This run uses the IHP SG13G2 PDK with a modified .lib file. The gates' delay, capacitance and power values were changed, so the results differ from those of the original IHP SG13G2. The other PDK files (.lef, .gds, wire RC) are unchanged.

<file path="src/rtl/pipeline_stage_reg.sv">
// pipeline_stage_reg: elastic valid/ready pipeline register with a 2-entry
// skid buffer (main + skid), registered in_ready and bubble-inserting flush.
// Optional macro PIPE_STAGE_PERF_EN adds saturating stall/bubble counters.
module pipeline_stage_reg #(
  parameter int unsigned CTRL_WIDTH = 16,
  parameter int unsigned DATA_WIDTH = 160,
  parameter int unsigned CNT_WIDTH  = 32
) (
  input  logic                  clk,
  input  logic                  reset,
  input  logic                  flush,
  input  logic                  in_valid,
  output logic                  in_ready,
  input  logic [CTRL_WIDTH-1:0] in_ctrl,
  input  logic [DATA_WIDTH-1:0] in_data,
  output logic                  out_valid,
  input  logic                  out_ready,
  output logic [CTRL_WIDTH-1:0] out_ctrl,
  output logic [DATA_WIDTH-1:0] out_data,
  output logic [1:0]            occupancy
`ifdef PIPE_STAGE_PERF_EN
  ,
  output logic [CNT_WIDTH-1:0]  stall_cycles,
  output logic [CNT_WIDTH-1:0]  bubble_cycles
`endif
);

  typedef enum logic [1:0] {
    EMPTY = 2'd0,
    HALF  = 2'd1,
    FULL  = 2'd2
  } state_t;

  state_t                state_q, state_d;
  logic                  out_valid_q, out_valid_d;
  logic                  in_ready_q, in_ready_d;
  logic [CTRL_WIDTH-1:0] main_ctrl_q, main_ctrl_d;
  logic [DATA_WIDTH-1:0] main_data_q, main_data_d;
  logic [CTRL_WIDTH-1:0] skid_ctrl_q, skid_ctrl_d;
  logic [DATA_WIDTH-1:0] skid_data_q, skid_data_d;
  logic                  accept;
  logic                  drain;

  assign accept    = in_valid & in_ready_q;
  assign drain     = out_valid_q & out_ready;

  assign in_ready  = in_ready_q;
  assign out_valid = out_valid_q;
  assign out_ctrl  = main_ctrl_q;
  assign out_data  = main_data_q;

  // Next-state for the main/skid entries; flush overrides normal operation.
  always_comb begin
    state_d     = state_q;
    out_valid_d = out_valid_q;
    main_ctrl_d = main_ctrl_q;
    main_data_d = main_data_q;
    skid_ctrl_d = skid_ctrl_q;
    skid_data_d = skid_data_q;
    unique case (state_q)
      EMPTY: begin
        if (accept) begin
          state_d     = HALF;
          out_valid_d = 1'b1;
          main_ctrl_d = in_ctrl;
          main_data_d = in_data;
        end
      end
      HALF: begin
        if (accept && drain) begin
          main_ctrl_d = in_ctrl;
          main_data_d = in_data;
        end else if (accept) begin
          state_d     = FULL;
          skid_ctrl_d = in_ctrl;
          skid_data_d = in_data;
        end else if (drain) begin
          state_d     = EMPTY;
          out_valid_d = 1'b0;
          main_ctrl_d = '0;
        end
      end
      FULL: begin
        if (drain) begin
          state_d     = HALF;
          main_ctrl_d = skid_ctrl_q;
          main_data_d = skid_data_q;
        end
      end
      default: begin
        state_d     = EMPTY;
        out_valid_d = 1'b0;
        main_ctrl_d = '0;
      end
    endcase
    // A bubble keeps the stale data but zeroes control so it acts as a NOP.
    if (flush) begin
      state_d     = EMPTY;
      out_valid_d = 1'b0;
      main_ctrl_d = '0;
      skid_ctrl_d = '0;
    end
  end

  // in_ready is computed from the next state so it can be a plain flop.
  always_comb begin
    in_ready_d = (state_d != FULL);
  end

  // Occupancy is a direct decode of the registered state.
  always_comb begin
    occupancy = 2'd0;
    unique case (state_q)
      EMPTY:   occupancy = 2'd0;
      HALF:    occupancy = 2'd1;
      FULL:    occupancy = 2'd2;
      default: occupancy = 2'd0;
    endcase
  end

  // State and payload registers with synchronous reset.
  always_ff @(posedge clk) begin
    if (reset) begin
      state_q     <= EMPTY;
      out_valid_q <= 1'b0;
      in_ready_q  <= 1'b1;
      main_ctrl_q <= '0;
      main_data_q <= '0;
      skid_ctrl_q <= '0;
      skid_data_q <= '0;
    end else begin
      state_q     <= state_d;
      out_valid_q <= out_valid_d;
      in_ready_q  <= in_ready_d;
      main_ctrl_q <= main_ctrl_d;
      main_data_q <= main_data_d;
      skid_ctrl_q <= skid_ctrl_d;
      skid_data_q <= skid_data_d;
    end
  end

`ifdef PIPE_STAGE_PERF_EN
  logic [CNT_WIDTH-1:0] stall_q;
  logic [CNT_WIDTH-1:0] bubble_q;

  assign stall_cycles  = stall_q;
  assign bubble_cycles = bubble_q;

  // Saturating counters; only reset clears them, flush does not.
  always_ff @(posedge clk) begin
    if (reset) begin
      stall_q  <= '0;
      bubble_q <= '0;
    end else begin
      if (out_valid_q && !out_ready && (stall_q != '1)) begin
        stall_q <= stall_q + 1'b1;
      end
      if (!out_valid_q && (bubble_q != '1)) begin
        bubble_q <= bubble_q + 1'b1;
      end
    end
  end
`endif

endmodule

</file>
<file path="config.mk">
export PLATFORM = ihp-sg13g2
export DESIGN_NAME = pipeline_stage_reg
export DESIGN_NICKNAME = d
export VERILOG_FILES = /design/src/rtl/pipeline_stage_reg.sv
export SDC_FILE = /design/constraint.sdc
export NUM_CORES = 1
export LEC_CHECK = 0
export ABC_AREA = 1
export BUFFER_PORTS_ARGS = -buffer_cell sg13g2_buf_4
export CORE_UTILIZATION = 57
export DETAILED_ROUTE_END_ITERATION = 7
export LIB_FILES = /design/modified/sg13g2_stdcell_typ_1p20V_25C.lib
export PLACE_DENSITY_LB_ADDON = 0.3
export SLEW_MARGIN = 25
export SYNTH_ARGS = -nofsm -noshare
export SYNTH_HDL_FRONTEND = slang
export SYNTH_SLANG_ARGS = --single-unit
</file>
<file path="constraint.sdc">
create_clock -name clk -period 1.5 [get_ports clk]
set_input_delay 0.075 -clock clk [delete_from_list [all_inputs] [get_ports clk]]
set_output_delay 0.075 -clock clk [all_outputs]
set_load 0.005 [all_outputs]
</file>
<file path="ihp-sg13g2_excerpts/config.mk">
# Excerpt of ihp-sg13g2/config.mk
# A value set with ?= is a default, which the design's own settings replace.
export DONT_USE_CELLS += \
sg13g2_lgcp_1 \
sg13g2_sighold \
sg13g2_slgcp_1 \
sg13g2_dfrbp_2
export MIN_ROUTING_LAYER    ?= Metal2
export MAX_ROUTING_LAYER    ?= Metal5
</file>
<file path="ihp-sg13g2_excerpts/tech.lef">
# Excerpt of ihp-sg13g2/lef/sg13g2_tech.lef
LAYER Metal2
  TYPE ROUTING ;
  DIRECTION VERTICAL ;
  PITCH 0.48 ;
  WIDTH 0.20 ;
END Metal2
LAYER Metal3
  TYPE ROUTING ;
  DIRECTION HORIZONTAL ;
  PITCH 0.42 ;
  WIDTH 0.20 ;
END Metal3
LAYER Metal4
  TYPE ROUTING ;
  DIRECTION VERTICAL ;
  PITCH 0.48 ;
  WIDTH 0.20 ;
END Metal4
LAYER Metal5
  TYPE ROUTING ;
  DIRECTION HORIZONTAL ;
  PITCH 0.42 ;
  WIDTH 0.20 ;
END Metal5
# Excerpt of ihp-sg13g2/lef/sg13g2_stdcell.lef
SITE CoreSite
  CLASS CORE ;
  SIZE 0.48 BY 3.78 ;
END CoreSite
</file>
<file path="ihp-sg13g2_excerpts/setRC.tcl">
# Excerpt of ihp-sg13g2/setRC.tcl
# Resistance in kohm and capacitance in pF, per um of wire. Final timing uses extracted values instead.
set_layer_rc -layer Metal2 -resistance 2.53519E-03 -capacitance 1.69121E-04
set_layer_rc -layer Metal3 -resistance 1.54329E-03 -capacitance 1.82832E-04
set_layer_rc -layer Metal4 -resistance 6.31424E-04 -capacitance 1.66454E-04
set_layer_rc -layer Metal5 -resistance 6.84051E-04 -capacitance 8.57431E-05
set_wire_rc -signal -resistance 2.07259E-03 -capacitance 1.73072E-04
set_wire_rc -clock -resistance 2.48603E-03 -capacitance 1.44812E-04
</file>
<file path="ihp-sg13g2_excerpts/modified/cells.lib">
/* modified .lib: these are not the original PDK's values */
/* An excerpt, not the whole library; the values are the modified ones that the flow read. It holds,
   for a selection of cell families, the type with the most total area after synthesis of the first
   run. Some cells of the worst setup path after layout of the first run are included. Some of that
   path's arcs have their delay table, with only the index points near the path's slews and loads.
   Where several tables fit an arc's edges, the slowest sets its delay; tables that set no delay on
   this path are left out. Further tables are examples, with their first few index points only.
   Everything else is left out. */
/* /design/modified/sg13g2_stdcell_typ_1p20V_25C.lib (modified) */
library (sg13g2_stdcell_typ_1p20V_25C) {
  delay_model : table_lookup;
  capacitive_load_unit (1,pf);
  leakage_power_unit : "1pW";
  time_unit : "1ns";
  voltage_unit : "1V";
  input_threshold_pct_fall : 50;
  input_threshold_pct_rise : 50;
  nom_voltage : 1.2;
  output_threshold_pct_fall : 50;
  output_threshold_pct_rise : 50;
  slew_lower_threshold_pct_fall : 20;
  slew_lower_threshold_pct_rise : 20;
  slew_upper_threshold_pct_fall : 80;
  slew_upper_threshold_pct_rise : 80;
  power_lut_template (POWER_7x7ds1) {
    variable_1 : input_transition_time;
    variable_2 : total_output_net_capacitance;
  }
  lu_table_template (TIMING_DELAY_7x7ds1) {
    variable_1 : input_net_transition;
    variable_2 : total_output_net_capacitance;
  }
  power_lut_template (passive_POWER_7x1ds1) {
    variable_1 : input_transition_time;
  }
  cell (sg13g2_buf_8) {
    area : 23.5872;
    cell_leakage_power : 270.149;
    pin (X) {
      direction : "output";
      function : "A";
      timing () {
        related_pin : "A";
        timing_sense : positive_unate;
        timing_type : combinational;
        cell_fall (TIMING_DELAY_7x7ds1) {
          index_1 ("0.0186, 0.0966, 0.174");
          index_2 ("0.001, 0.1872");
          values ( \
            "0.064932, 0.132442", \
            "0.103204, 0.17196", \
            "0.128685, 0.19967" \
          );
        }
      }
    }
    pin (A) {
      direction : "input";
      capacitance : 0.00762354;
    }
  }
  cell (sg13g2_dfrbpq_1) {
    area : 48.9888;
    cell_leakage_power : 290.994;
    pin (Q) {
      direction : "output";
      function : "IQ";
    }
    pin (CLK) {
      direction : "input";
      capacitance : 0.00224344;
      internal_power () {
        rise_power (passive_POWER_7x1ds1) {
          index_1 ("0.0186, 0.0966, 0.174");
          values ( \
            "0.0079537, 0.00767556, 0.00769457" \
          );
        }
      }
    }
    pin (D) {
      direction : "input";
      capacitance : 0.00114989;
    }
    pin (RESET_B) {
      direction : "input";
      capacitance : 0.00412019;
    }
    ff (IQ,IQN) {
      clear : "RESET_B'";
      clocked_on : "CLK";
      next_state : "D";
    }
  }
  cell (sg13g2_dfrbpq_2) {
    area : 50.8032;
    pin (Q) {
      direction : "output";
      function : "IQ";
      timing () {
        related_pin : "CLK";
        timing_sense : non_unate;
        timing_type : rising_edge;
        cell_fall (TIMING_DELAY_7x7ds1) {
          index_1 ("0.0186, 0.0966");
          index_2 ("0.001, 0.0468, 0.078");
          values ( \
            "0.265206, 0.364379, 0.420123", \
            "0.324953, 0.424012, 0.479816" \
          );
        }
      }
    }
    pin (CLK) {
      direction : "input";
      capacitance : 0.00225104;
    }
    pin (D) {
      direction : "input";
      capacitance : 0.00115286;
    }
    pin (RESET_B) {
      direction : "input";
      capacitance : 0.00415588;
    }
    ff (IQ,IQN) {
      clear : "RESET_B'";
      clocked_on : "CLK";
      next_state : "D";
    }
  }
  cell (sg13g2_inv_1) {
    area : 5.4432;
    cell_leakage_power : 51.0326;
    pin (Y) {
      direction : "output";
      function : "!(A)";
      timing () {
        related_pin : "A";
        timing_sense : negative_unate;
        timing_type : combinational;
        cell_fall (TIMING_DELAY_7x7ds1) {
          index_1 ("0.0966, 0.174, 0.3294");
          index_2 ("0.001, 0.0234, 0.039");
          values ( \
            "0.040081, 0.119028, 0.157037", \
            "0.0509109, 0.153414, 0.198134", \
            "0.0646078, 0.204868, 0.262558" \
          );
        }
      }
      internal_power () {
        related_pin : "A";
        rise_power (POWER_7x7ds1) {
          index_1 ("0.0186, 0.0966");
          index_2 ("0.001, 0.0234, 0.039");
          values ( \
            "0.00081992, 0.00105437, 0.00105114", \
            "0.000819677, 0.000923859, 0.000965255" \
          );
        }
      }
    }
    pin (A) {
      direction : "input";
      capacitance : 0.00326889;
    }
  }
  cell (sg13g2_inv_4) {
    area : 10.8864;
    pin (Y) {
      direction : "output";
      function : "!(A)";
      timing () {
        related_pin : "A";
        timing_sense : negative_unate;
        timing_type : combinational;
        cell_rise (TIMING_DELAY_7x7ds1) {
          index_1 ("0.0186, 0.0966");
          index_2 ("0.001, 0.0936, 0.156");
          values ( \
            "0.0168771, 0.0852537, 0.129094", \
            "0.0313767, 0.128092, 0.173629" \
          );
        }
      }
    }
    pin (A) {
      direction : "input";
      capacitance : 0.0127921;
    }
  }
  cell (sg13g2_nand2_2) {
    area : 10.8864;
    pin (Y) {
      direction : "output";
      function : "!(A*B)";
      timing () {
        related_pin : "A";
        timing_sense : negative_unate;
        timing_type : combinational;
        cell_fall (TIMING_DELAY_7x7ds1) {
          index_1 ("0.0186, 0.0966, 0.174");
          index_2 ("0.001, 0.0468");
          values ( \
            "0.033866, 0.156754", \
            "0.0593703, 0.20726", \
            "0.0737605, 0.251128" \
          );
        }
      }
    }
    pin (A) {
      direction : "input";
      capacitance : 0.00480879;
    }
    pin (B) {
      direction : "input";
      capacitance : 0.00491329;
    }
  }
  cell (sg13g2_nand2b_1) {
    area : 9.072;
    cell_leakage_power : 57.8781;
    pin (Y) {
      direction : "output";
      function : "!(!A_N*B)";
    }
    pin (A_N) {
      direction : "input";
      capacitance : 0.00192827;
    }
    pin (B) {
      direction : "input";
      capacitance : 0.00260182;
    }
  }
  cell (sg13g2_nor2_2) {
    area : 10.8864;
    cell_leakage_power : 121.079;
    pin (Y) {
      direction : "output";
      function : "!(A+B)";
      timing () {
        related_pin : "A";
        timing_sense : negative_unate;
        timing_type : combinational;
        cell_rise (TIMING_DELAY_7x7ds1) {
          index_1 ("0.0186, 0.0966");
          index_2 ("0.001, 0.0234");
          values ( \
            "0.0681527, 0.183731", \
            "0.10852, 0.236834" \
          );
        }
      }
    }
    pin (A) {
      direction : "input";
      capacitance : 0.00562922;
    }
    pin (B) {
      direction : "input";
      capacitance : 0.00543619;
    }
  }
  cell (sg13g2_o21ai_1) {
    area : 9.072;
    cell_leakage_power : 56.988;
    pin (Y) {
      direction : "output";
      function : "!((A1+A2)*B1)";
      timing () {
        related_pin : "A2";
        timing_sense : negative_unate;
        timing_type : combinational;
        cell_rise (TIMING_DELAY_7x7ds1) {
          index_1 ("0.0186, 0.0966");
          index_2 ("0.001, 0.0234");
          values ( \
            "0.0666715, 0.246655", \
            "0.100203, 0.287271" \
          );
        }
      }
      timing () {
        related_pin : "B1";
        timing_sense : negative_unate;
        timing_type : combinational;
        when : "(!A1 * A2)";
        cell_rise (TIMING_DELAY_7x7ds1) {
          index_1 ("0.0186, 0.0966, 0.174");
          index_2 ("0.001, 0.0234");
          values ( \
            "0.0298809, 0.118404", \
            "0.0569909, 0.167872", \
            "0.071264, 0.209133" \
          );
        }
      }
      internal_power () {
        related_pin : "B1";
        rise_power (POWER_7x7ds1) {
          index_1 ("0.0186, 0.0966, 0.174");
          index_2 ("0.001, 0.0234, 0.039");
          values ( \
            "0.00141543, 0.00184466, 0.00183829", \
            "0.00128725, 0.0016474, 0.00167997", \
            "0.00141118, 0.0015265, 0.00164046" \
          );
        }
      }
    }
    pin (A1) {
      direction : "input";
      capacitance : 0.0030344;
    }
    pin (A2) {
      direction : "input";
      capacitance : 0.00300654;
    }
    pin (B1) {
      direction : "input";
      capacitance : 0.00288867;
    }
  }
  cell (sg13g2_tiehi) {
    area : 7.2576;
    cell_leakage_power : 32.517;
    pin (L_HI) {
      direction : "output";
      function : "1";
    }
  }
}
</file>
The following results are with the modified .lib, not the original.
# The excerpt's cells in the synthesized netlist of the first run
[synth_cell_usage] cell="dfrbpq_1" count=356 total_area_um2=17440.0
[synth_cell_usage] cell="o21ai_1" count=494 total_area_um2=4481.6
[synth_cell_usage] cell="inv_1" count=720 total_area_um2=3919.1
[synth_cell_usage] cell="nand2b_1" count=342 total_area_um2=3102.6
[synth_cell_usage] cell="buf_8" count=56 total_area_um2=1320.9
[synth_cell_usage] cell="nand2_2" count=6 total_area_um2=65.3
[synth_cell_usage] cell="inv_4" count=4 total_area_um2=43.5
[synth_cell_usage] cell="nor2_2" count=1 total_area_um2=10.9
[synth_cell_usage] cell="tiehi" count=1 total_area_um2=7.3
[synth_cell_usage] cell="types not in the excerpt (9)" count=554 total_area_um2=4909.8
[synth_cell_usage] cell="total" count=2534 total_area_um2=35301.0

# Slew, load and delay along the final worst setup path of the first run
# Extracted parasitics: loads include the wires, and delays are computed at the effective capacitance, not at the whole load.
[layout_path_start] path_type="reg2reg" launch_clock_arrival_ns=0.3096
[layout_path_arcs] cell="dfrbpq_2" arc="CLK->Q" edge_in_out="rise->fall" wire_delay_in_ns=0.0000 input_slew_ns=0.0246 fanout=3 load_cap_pF=0.0262 arc_delay_ns=0.3243 out_arrival_ns=0.6339
[layout_path_arcs] cell="inv_4" arc="A->Y" edge_in_out="fall->rise" wire_delay_in_ns=0.0002 input_slew_ns=0.0836 fanout=2 load_cap_pF=0.0166 arc_delay_ns=0.0444 out_arrival_ns=0.6785
[layout_path_arcs] cell="nand2_2" arc="A->Y" edge_in_out="rise->fall" wire_delay_in_ns=0.0002 input_slew_ns=0.0349 fanout=1 load_cap_pF=0.0176 arc_delay_ns=0.0855 out_arrival_ns=0.7642
[layout_path_arcs] cell="inv_4" arc="A->Y" edge_in_out="fall->rise" wire_delay_in_ns=0.0003 input_slew_ns=0.0819 fanout=2 load_cap_pF=0.0071 arc_delay_ns=0.0346 out_arrival_ns=0.7991
[layout_path_arcs] cell="nand3_1" arc="A->Y" edge_in_out="rise->fall" wire_delay_in_ns=0.0001 input_slew_ns=0.0265 fanout=2 load_cap_pF=0.0116 arc_delay_ns=0.1362 out_arrival_ns=0.9355
[layout_path_arcs] cell="buf_8" arc="A->X" edge_in_out="fall->fall" wire_delay_in_ns=0.0001 input_slew_ns=0.1428 fanout=8 load_cap_pF=0.0973 arc_delay_ns=0.1531 out_arrival_ns=1.0887
[layout_path_arcs] cell="buf_8" arc="A->X" edge_in_out="fall->fall" wire_delay_in_ns=0.0003 input_slew_ns=0.0563 fanout=1 load_cap_pF=0.0168 arc_delay_ns=0.0892 out_arrival_ns=1.1781
[layout_path_arcs] cell="buf_16" arc="A->X" edge_in_out="fall->fall" wire_delay_in_ns=0.0002 input_slew_ns=0.0237 fanout=5 load_cap_pF=0.0518 arc_delay_ns=0.0763 out_arrival_ns=1.2546
[layout_path_arcs] cell="buf_16" arc="A->X" edge_in_out="fall->fall" wire_delay_in_ns=0.0021 input_slew_ns=0.0261 fanout=8 load_cap_pF=0.0387 arc_delay_ns=0.0755 out_arrival_ns=1.3322
[layout_path_arcs] cell="o21ai_1" arc="A2->Y" edge_in_out="fall->rise" wire_delay_in_ns=0.0003 input_slew_ns=0.0238 fanout=1 load_cap_pF=0.0110 arc_delay_ns=0.1494 out_arrival_ns=1.4820
[layout_path_arcs] cell="inv_1" arc="A->Y" edge_in_out="rise->fall" wire_delay_in_ns=0.0002 input_slew_ns=0.1580 fanout=1 load_cap_pF=0.0059 arc_delay_ns=0.0700 out_arrival_ns=1.5522
[layout_path_arcs] cell="o21ai_1" arc="B1->Y" edge_in_out="fall->rise" wire_delay_in_ns=0.0000 input_slew_ns=0.0480 fanout=1 load_cap_pF=0.0082 arc_delay_ns=0.0712 out_arrival_ns=1.6234
[layout_path_arcs] cell="inv_1" arc="A->Y" edge_in_out="rise->fall" wire_delay_in_ns=0.0001 input_slew_ns=0.1304 fanout=1 load_cap_pF=0.0049 arc_delay_ns=0.0602 out_arrival_ns=1.6838
[layout_path_end] arrival_time_ns=1.6838 required_time_ns=1.6206 slack_ns=-0.0632

The following results are with the modified .lib, not the original.
==> results.py, run 1 <==
metrics = {
    "logic_synthesis": {
        "syn_inst": 2534,
        "synth_comb_area_leader": "simple AND/OR/NAND/NOR gates",
        "yosys.area.top_type": "dfrbpq_1",
        "ys_top_cells_by_count": "inv_1 (720), o21ai_1 (494), dfrbpq_1 (356), nand2b_1 (342), nand2_1 (251)",
        "synth-main-ff-cell": "dfrbpq_1",
        "synth_mux_area_share_pct": 0,
        "yosysMostFrequentCell": "inv_1",
        "synth-compound-area-share_pct": 12.70,
        "synth_top_area_share_pct": 49.40,
        "ys_seq_area_share_pct": 49.40,
        "yosys.area_share.simple_pct": 19.09,
        "synthTopCellsByArea": "dfrbpq_1 (49%), o21ai_1 (13%), inv_1 (11%), nand2b_1 (8.8%), nand2_1 (5.2%)",
        "synth_cell_types": 18,
        "ys_ff_latch": 356,
        "avgSynthCellArea_um2": 13.93,
        "ys_warn_count": 1,
        "synth_xor_area_share_pct": 0,
        "syn-cell-area_um2": 35300,
    },
    "power": {
        "p_sw_mw": 3.989,
        "power_density_nw_per_um2": 395.5,
        "power.internal_mw": 15.40,
        "p_leak_nw": 633.4,
        "pwr-share-comb_pct": 13.4,
        "irDropWorstVdd_uv": 13880,
        "p_clk_share_pct": 35.3,
        "pwr-share-seq_pct": 51.3,
        "swShare_pct": 20.57,
    },
    "grt": {
        "grt_overflow": 0,
        "grt.busiest_layer": "Metal2",
        "grtUsagemetal3_pct": 17.84,
        "grt_max_degree": 9,
        "grt_pass1_vias": 17550,
        "grt_pass1_wl_um": 117800,
        "grt_use_metal2_pct": 31.57,
        "antenna_found_initial": 0,
        "grt.metal4_usage_pct": 0.6076,
        "grt_usage_pct": 12.14,
    },
    "sta": {
        "period_share_pct": 104.2,
        "relSlewSlack_pct": 81.34,
        "tns_ns": -0.3301,
        "clock_skew_ns": 0.009166,
        "fin_ws_ns": -0.06322,
        "drv_fanout": 0,
        "finalHoldViolations": 0,
        "worstMarginPinSlew_ns": 0.4679,
        "max_freq_mhz": 639.7,
        "report.final.slew_viol_count": 0,
        "setup-violations-final": 20,
        "rsz0062_at_grt": "true",
        "period_needed_ns": 1.563,
    },
    "final_layout": {
        "fin_nets": 3654,
        "diodes": 0,
        "fin_util_pct": 80.43,
        "area_growth_pct": 38.93,
        "drive_gt1_share_pct": 19.77,
        "fillers": 2226,
    },
    "floorplanning": {
        "num_tap_cells": 0,
        "ios": 361,
        "core_area_um2": 60970,
        "num_rows": 65,
        "floorplan.initialDensity_pct": 57.90,
        "dieHeight_um": 283.9,
        "fp.dieArea_um2": 80580,
        "die_x_um": 283.9,
    },
    "place": {
        "hpwl_um": 59610,
        "io_buffers": 360,
        "gp_congestion": 0.5467,
        "post-place-ws_ns": -0.1522,
    },
    "status": {
        "failed_checks": "setup timing",
        "status": "finished, violations left",
    },
    "worst_setup_path": {
        "endpoint_kind": "flip-flop",
        "worstSetupStartpointType": "flip-flop",
        "cp_max_fo": 8,
        "worstPathArrival_ns": 1.68,
        "crit_type": "flip-flop to flip-flop",
        "required_ns": 1.62,
    },
    "detailed_routing": {
        "detail_route.wirelength_um": 81140,
        "vias": 18130,
        "via_per_inst": 5.218,
        "avgRoutedWirePerCell_um": 23.35,
        "drc": 0,
        "ant_nets": 0,
        "drtIter0Drc": 1272,
        "dr.pass1.iters": 5,
    },
    "clock_network": {
        "htree_levels": 3,
        "path_clk_slew_ns": 0.03,
        "clkLatencyLatePin_ns": 0.32,
        "cts_max_path_buffers": 3,
        "cts_buffers": 54,
        "cts-root-buf": "buf_8",
        "cts_sinks": 356,
        "cts_tree": "done",
    },
    "hold_path": {
        "worstHoldPathType": "primary input to flip-flop",
    },
    "flow_run": {
        "cap_viol_max_count": 0,
    },
}
-- repair_timing --
action / 4_1_cts / 5_1_grt
endpoints found under the hold margin: 3 / 0
hold buffers: 3 / 0
resized for setup: 33 / 266
endpoints found under the setup margin: 197 / 320
setup buffers: 6 / 31
pin swaps: 8 / 134
-- layout make-up --
| type | count | area [µm²] | share of cell area, % |
|---|---|---|---|
| Inverter | 727 | 4039 | 8.235 |
| Multi-Input combinational cell | 1286 | 11370 | 23.19 |
| Tie cell | 356 | 2584 | 5.268 |
| Timing Repair Buffer | 692 | 11190 | 22.82 |
| Clock buffer | 58 | 2413 | 4.920 |
| Sequential cell | 356 | 17440 | 35.57 |
-- critical path, cell delays in order (launching register included) --
cell and delay [ns]:
dfrbpq_2 0.32, inv_4 0.04, nand2_2 0.09, inv_4 0.03, nand3_1 0.14, buf_8 0.15, buf_8 0.09, buf_16 0.08
buf_16 0.08, o21ai_1 0.15, inv_1 0.07, o21ai_1 0.07, inv_1 0.06
-- metrics by stage --
stage	hold WS [ns]	std cells	total power, mW	instance area (µm²)
after floorplan	0.2438	2889	11.13	37880
after global placement	0.3204	3377	12.16	43770
after detailed placement	0.3280	3379	12.24	43790
after CTS	0.002766	3446	19.11	46430
after global routing	0.004528	3475	20.11	49040
final	0.04782	3475	19.39	49040
-- per-layer routing --
| metal | wire length (µm) | vias to the layer above |
|---|---|---|
| Metal3 | 31930 | 749 |
| Metal2 | 44170 | 8019 |
| Metal1 | - | 9358 |
| Metal5 | 12 | - |
| Metal4 | 5033 | 6 |
-- cell usage in the layout, fill, tap and decap left out --
cell type        n
buf_4          382
o21ai_1        494
nor2_2           1
buf_1          125
nand2_2         47
buf_16          99
nand3_1        191
dfrbpq_2         2
inv_1          712
inv_4            3
buf_2           49
buf_8           92
nand2_1        210
inv_8            4
nor2_1           1
dfrbpq_1       354
tiehi          356
inv_2            8
dlygate4sd3_1    3
nand2b_1       342
-- flip-flops by register name (all words and copies together) (netlist names) --
register     cells
in_ready         1
skid_data_q    160
out_ctrl        16
state_q          2
out_data       160
skid_ctrl_q     16
out_valid        1
-- worst paths after layout --
check	start	to	slack, ns	depth (start not counted)
setup / recovery	state_q[1]	skid_data_q[131]	-0.06	12
hold / removal	in_ctrl[6]	skid_ctrl_q[6]	0.05	4
setup reg to reg	state_q[1]	skid_data_q[131]	-0.06	12
hold reg to reg	skid_data_q[53]	skid_data_q[53]	0.47	2
-- cell families (layout without fill, tap and decap cells) --
logic type	Yosys count	after routing
AO/OA/AOI/OAI	494	494
buffers and inverters	891	1477
flip-flops	356	356
AND/OR/NAND/NOR	792	792
other	1	356
-- power groups by stage --
stage               Sequential (mW)  Clock (mW)  Combinational (mW)
global route                   9.99        7.25                2.87
global placement               10.0           0                2.16
floorplan                      9.95           0                1.18
finish                         9.95        6.84                2.61
CTS                            9.95        6.89                2.28
detailed placement             10.0           0                2.22
No activity file was read; power rests on OpenSTA's default activity.
==> run 2: changes to the inputs <==
Settings changed: CORE_UTILIZATION 57 to 50, GPL_TIMING_DRIVEN set to 0, MAX_ROUTING_LAYER set to Metal4.
The following results are with the modified .lib, not the original.
==> results.py, run 2 (same netlist as run 1, synthesis figures left out) <==
metrics = {
    "sta": {
        "relSlewSlack_pct": 86.94,
        "finalHoldViolations": 0,
        "rsz0062_at_grt": "true",
        "worstMarginPinSlew_ns": 0.3276,
        "max_freq_mhz": 608.5,
        "fin_ws_ns": -0.1435,
        "period_needed_ns": 1.643,
        "setup-violations-final": 190,
        "drv_fanout": 0,
        "report.final.slew_viol_count": 0,
        "period_share_pct": 109.6,
        "tns_ns": -5.718,
        "clock_skew_ns": 0.006192,
    },
    "grt": {
        "grt_pass1_wl_um": 128500,
        "antenna_found_initial": 0,
        "grt_pass1_vias": 18440,
        "grt_overflow": 0,
        "grt_max_degree": 9,
        "grt_usage_pct": 16.59,
    },
    "place": {
        "dp.cells": 3391,
        "io_buffers": 360,
        "hpwl_um": 63490,
        "gp_congestion": 0.6767,
    },
    "floorplanning": {
        "num_rows": 69,
        "core_area_um2": 69230,
        "ios": 361,
        "floorplan.initialDensity_pct": 50.99,
        "die_x_um": 300.7,
        "fp.dieArea_um2": 90430,
        "num_tap_cells": 0,
        "dieHeight_um": 300.7,
    },
    "detailed_routing": {
        "vias": 18250,
        "via_per_inst": 5.183,
        "drtIter0Drc": 1436,
        "dr.pass1.iters": 5,
        "avgRoutedWirePerCell_um": 24.25,
        "ant_nets": 0,
        "drc": 0,
        "detail_route.wirelength_um": 85350,
    },
    "worst_setup_path": {
        "critical_path_buf_inv_count": 9,
        "path_delay_family": "buffers and inverters",
        "slowest_delay_ns": 0.30,
        "worstPathArrival_ns": 1.79,
        "worstSetupStartpointType": "flip-flop",
        "cp_slowest_cell": "dfrbpq_2",
        "crit_chain": "nand2_2, buf_8, inv_4, nand3_1, buf_4, buf_16, buf_2, buf_16, buf_8, o21ai_1, inv_1, o21ai_1, inv_1",
        "crit_type": "flip-flop to flip-flop",
        "required_ns": 1.65,
        "cp_max_fo": 8,
        "endpoint_kind": "flip-flop",
    },
    "power": {
        "p_leak_nw": 851.1,
        "swShare_pct": 20.59,
        "power_density_nw_per_um2": 385.4,
        "p_sw_mw": 4.058,
        "pwr-share-seq_pct": 50.4,
        "p_clk_share_pct": 34.9,
        "power.internal_mw": 15.64,
        "irDropWorstVdd_uv": 9169,
        "pwr-share-comb_pct": 14.7,
    },
    "clock_network": {
        "cts_sinks": 356,
        "cts_buffers": 54,
        "clkLatencyLatePin_ns": 0.33,
        "cts_tree": "done",
        "htree_levels": 3,
        "cts_max_path_buffers": 3,
        "path_clk_slew_ns": 0.03,
        "cts-root-buf": "buf_8",
    },
    "final_layout": {
        "fin_nets": 3699,
        "area_growth_pct": 44.82,
        "final_cell_mix": "inv_1 (709), o21ai_1 (494), buf_4 (407), tiehi (356), dfrbpq_1 (352)",
        "mostFrequentLayoutCell": "inv_1",
        "drive_gt1_share_pct": 21.51,
        "fin_cells": 3520,
        "diodes": 0,
    },
    "hold_path": {
        "worstHoldPathType": "primary input to flip-flop",
    },
    "status": {
        "status": "finished, violations left",
        "failed_checks": "setup timing",
    },
    "flow_run": {
        "cap_viol_max_count": 0,
    },
}
==> run 2: changes by cell type in the layout (fill, tap and decap cells not counted) <==
cell / previous run / this run
buf_2: 49 / 58
dlygate4sd3_1: 3 / 8
buf_4: 382 / 407
nand2_2: 47 / 40
buf_8: 92 / 88
buf_16: 99 / 141
inv_4: 3 / 4
nand2_1: 210 / 217
buf_1: 125 / 93
dfrbpq_2: 2 / 4
inv_8: 4 / 3
inv_2: 8 / 11
dfrbpq_1: 354 / 352
inv_1: 712 / 709
==> run 2: what timing repair did <==
item	in CTS	in global routing
hold buffers	8	0
pin swaps	157	59
hold endpoints to repair	8	0
resized for setup	366	104
endpoints found under the setup margin	336	351
setup buffers	44	24
==> run 2: layout make-up <==
cell class | instances | area (µm²)
clock buffer | 58 | 2413
fill | 2893 | 18110
sequential | 356 | 17450
tie | 356 | 2584
inverter | 727 | 4037
buffer | 159 | 3687
timing repair buffer | 578 | 9611
multi-input combinational | 1286 | 11350
==> run 2: power groups by stage <==
stage               Combinational, mW  Clock [mW]  Sequential, mW
finish                           2.90        6.87            9.92
global route                     3.18        7.30            9.96
CTS                              2.74        6.93            9.92
detailed placement               2.28           0            9.99
global placement                 2.15           0            9.98
floorplan                        1.18           0            9.95
==> run 2: through the flow <==
step / hold WS (ns) / area (µm²) / total power [mW] / setup slack (ns) / utilization (%)
6_report: 0.04714 / 51120 / 19.70 / -0.1435 / 73.84
5_1_grt: 0.004790 / 51120 / 20.45 / -0.2312 / 73.84
4_1_cts: 0.002460 / 50200 / 19.60 / -0.09295 / 72.52
3_5_place_dp: 0.3217 / 44130 / 12.27 / -0.8082 / 63.75
3_3_place_gp: 0.3151 / 43100 / 12.13 / -0.01187 / 62.26
2_1_floorplan: 0.2438 / 37880 / 11.13 / 0.2046 / -
==> run 2: tightest hold or removal path, stage by stage <==
cell and delay [ns]:
buf_4 0.07, nand2b_1 0.09, nand3_1 0.06, inv_1 0.03
==> run 2: final timing paths <==
check                    endpoint  cells after the start            start  slack [ns]
setup / recovery  skid_data_q[42]                     13         in_ready       -0.14
hold / removal    skid_ctrl_q[15]                      4      in_ctrl[15]        0.05
setup reg to reg  skid_data_q[42]                     13         in_ready       -0.14
hold reg to reg   skid_data_q[25]                      2  skid_data_q[25]        0.47
==> run 2: metal layers <==
layer / track usage, % / vias up / share of wire (%) / routed length [µm]
Metal5: - / - / 0 / 0
Metal4: 0.3575 / 0 / 5.5 / 4690
Metal3: 17.96 / 665 / 41 / 35120
Metal2: 31.09 / 8128 / 53 / 45540
Metal1: - / 9452 / - / -
==> run 3: changes to the inputs <==
Settings changed: GPL_TIMING_DRIVEN 0 to 1.
Clock period 1.5 ns to 1.98 ns, I/O delays scaled along.
The following results are with the modified .lib, not the original.
==> results.py, run 3 (same netlist as run 1, synthesis figures left out) <==
metrics = {
    "sta": {
        "period_needed_ns": 1.808,
        "period_share_pct": 91.29,
        "worstMarginPinSlew_ns": 0.4779,
        "tns_ns": 0,
        "drv_fanout": 0,
        "report.final.slew_viol_count": 0,
        "clock_skew_ns": 0.009300,
        "max_freq_mhz": 553.2,
        "relSlewSlack_pct": 80.94,
        "setup-violations-final": 0,
        "finalHoldViolations": 0,
        "rsz0062_at_grt": "false",
    },
    "power": {
        "swShare_pct": 20.12,
        "pwr-share-comb_pct": 11.2,
        "p_leak_nw": 972.3,
        "p_total_mw": 14.28,
        "pwr-share-seq_pct": 52.7,
        "power_density_nw_per_um2": 316.4,
        "irDropWorstVdd_uv": 6558,
        "power.internal_mw": 11.41,
        "p_sw_mw": 2.874,
        "p_clk_share_pct": 36.2,
    },
    "place": {
        "hpwl_um": 59540,
        "placed_cell_area_um2": 42610,
        "gp_congestion": 0.6883,
        "io_buffers": 360,
    },
    "worst_setup_path": {
        "reg2reg_from": "state_q[1]",
        "slowest_delay_ns": 0.35,
        "required_ns": 2.12,
        "critical_path_buf_inv_count": 5,
        "worstPathArrival_ns": 1.95,
        "cp_max_fo": 8,
        "cp_slowest_cell": "dfrbpq_1",
        "crit_type": "flip-flop to flip-flop",
        "endpoint_kind": "flip-flop",
        "worstSetupStartpointType": "flip-flop",
        "worstSetupPathDepth": 10,
        "worstRegToRegCells": 10,
        "crit_top_cell": "buf_1",
        "path_delay_family": "buffers and inverters",
        "crit_chain": "nand2_2, buf_2, buf_4, buf_1, buf_1, nand2_1, o21ai_1, nand2b_1, nand3_1, inv_1",
        "critPathLaunch": "state_q[1]",
    },
    "floorplanning": {
        "ios": 361,
        "num_rows": 69,
        "floorplan.initialDensity_pct": 50.99,
        "fp.dieArea_um2": 90430,
        "core_area_um2": 69230,
        "die_x_um": 300.7,
        "num_tap_cells": 0,
        "dieHeight_um": 300.7,
    },
    "detailed_routing": {
        "dr.pass1.iters": 5,
        "drtIter0Drc": 967,
        "detail_route.wirelength_um": 73040,
        "via_per_inst": 4.962,
        "drc": 0,
        "avgRoutedWirePerCell_um": 21.43,
        "vias": 16910,
        "ant_nets": 0,
    },
    "final_layout": {
        "mostFrequentLayoutCell": "inv_1",
        "final_area_um2": 45140,
        "final_cell_mix": "inv_1 (720), o21ai_1 (494), buf_4 (368), dfrbpq_1 (356), tiehi (356)",
        "diodes": 0,
        "fillers": 3530,
        "drive_gt1_share_pct": 14.14,
        "area_growth_pct": 27.86,
        "fin_nets": 3587,
    },
    "clock_network": {
        "cts-root-buf": "buf_8",
        "clkLatencyLatePin_ns": 0.34,
        "path_clk_slew_ns": 0.02,
        "cts_tree": "done",
        "cts_max_path_buffers": 3,
        "cts_sinks": 356,
        "htree_levels": 3,
        "cts_buffers": 54,
    },
    "status": {
        "status": "finished, final reports clean",
    },
    "hold_path": {
        "worstHoldPathType": "primary input to flip-flop",
        "hold_depth": 4,
        "min_from": "in_ctrl[2]",
    },
    "grt": {
        "grt_pass1_vias": 17230,
        "grt_pass1_wl_um": 113400,
        "grt_usage_pct": 14.40,
        "grt_overflow": 0,
        "antenna_found_initial": 0,
        "grt_max_degree": 9,
    },
    "flow_run": {
        "cap_viol_max_count": 0,
    },
}
==> run 3: changes by cell type in the layout (fill, tap and decap cells not counted), sizes merged <==
cell	previous run	this run
buf	787	680
dlygate4sd3	8	3
==> run 3: worst paths after layout <==
path	to	slack, ns
worst max-delay path	out_data[76]	0.17
worst min register to register	skid_data_q[138]	0.47
worst min-delay path	skid_ctrl_q[2]	0.04
worst max register to register	out_data[76]	0.17
==> run 3: repair_timing <==
item,4_1_cts,5_1_grt
endpoints found under the setup margin,0,69
endpoints found under the hold margin,3,0
gates resized for setup,0,10
hold buffers,3,0
setup buffers,0,3
==> run 3: worst reg2reg max path: stages (launching register included) <==
cell and delay, ns:
dfrbpq_1 0.35, nand2_2 0.17, buf_2 0.20, buf_4 0.17, buf_1 0.16, buf_1 0.18
nand2_1 0.09, o21ai_1 0.05, nand2b_1 0.11, nand3_1 0.09, inv_1 0.05
==> run 3: power by group through the flow <==
stage / Sequential (mW) / Clock [mW] / Combinational [mW]
floorplan: 7.53 / 0 / 0.896
global placement: 7.57 / 0 / 1.53
detailed placement: 7.58 / 0 / 1.57
CTS: 7.53 / 5.24 / 1.58
global route: 7.55 / 5.51 / 1.81
finish: 7.52 / 5.17 / 1.59
==> run 3: stage by stage <==
stage               worst slack [ns]  cells  util (%)  hold slack, ns
finish                        0.1725   3408     65.19         0.04455
global route                0.007142   3408     65.19        0.008260
CTS                          0.03366   3405     65.10        0.005442
detailed placement           0.06927   3344     61.55          0.3424
global placement              0.1846   3343     61.54          0.3434
floorplan                     0.6846   2889         -          0.2678
==> run 3: area by class of cell <==
cell class                      instances  area [µm²]  share of cell area, %
Clock buffer                           58        2413                  5.347
Inverter                              727        4006                  8.876
Multi-Input combinational cell       1286       11220                  24.86
Sequential cell                       356       17440                  38.64
Tie cell                              356        2584                  5.724
Timing Repair Buffer                  625        7470                  16.55
==> run 3: per-layer routing <==
metal,global-route usage (%),vias up,routed length [µm]
Metal5,-,-,0
Metal4,0.1929,0,2900
Metal1,-,9230,-
Metal2,26.58,7260,39310
Metal3,16.02,422,30830
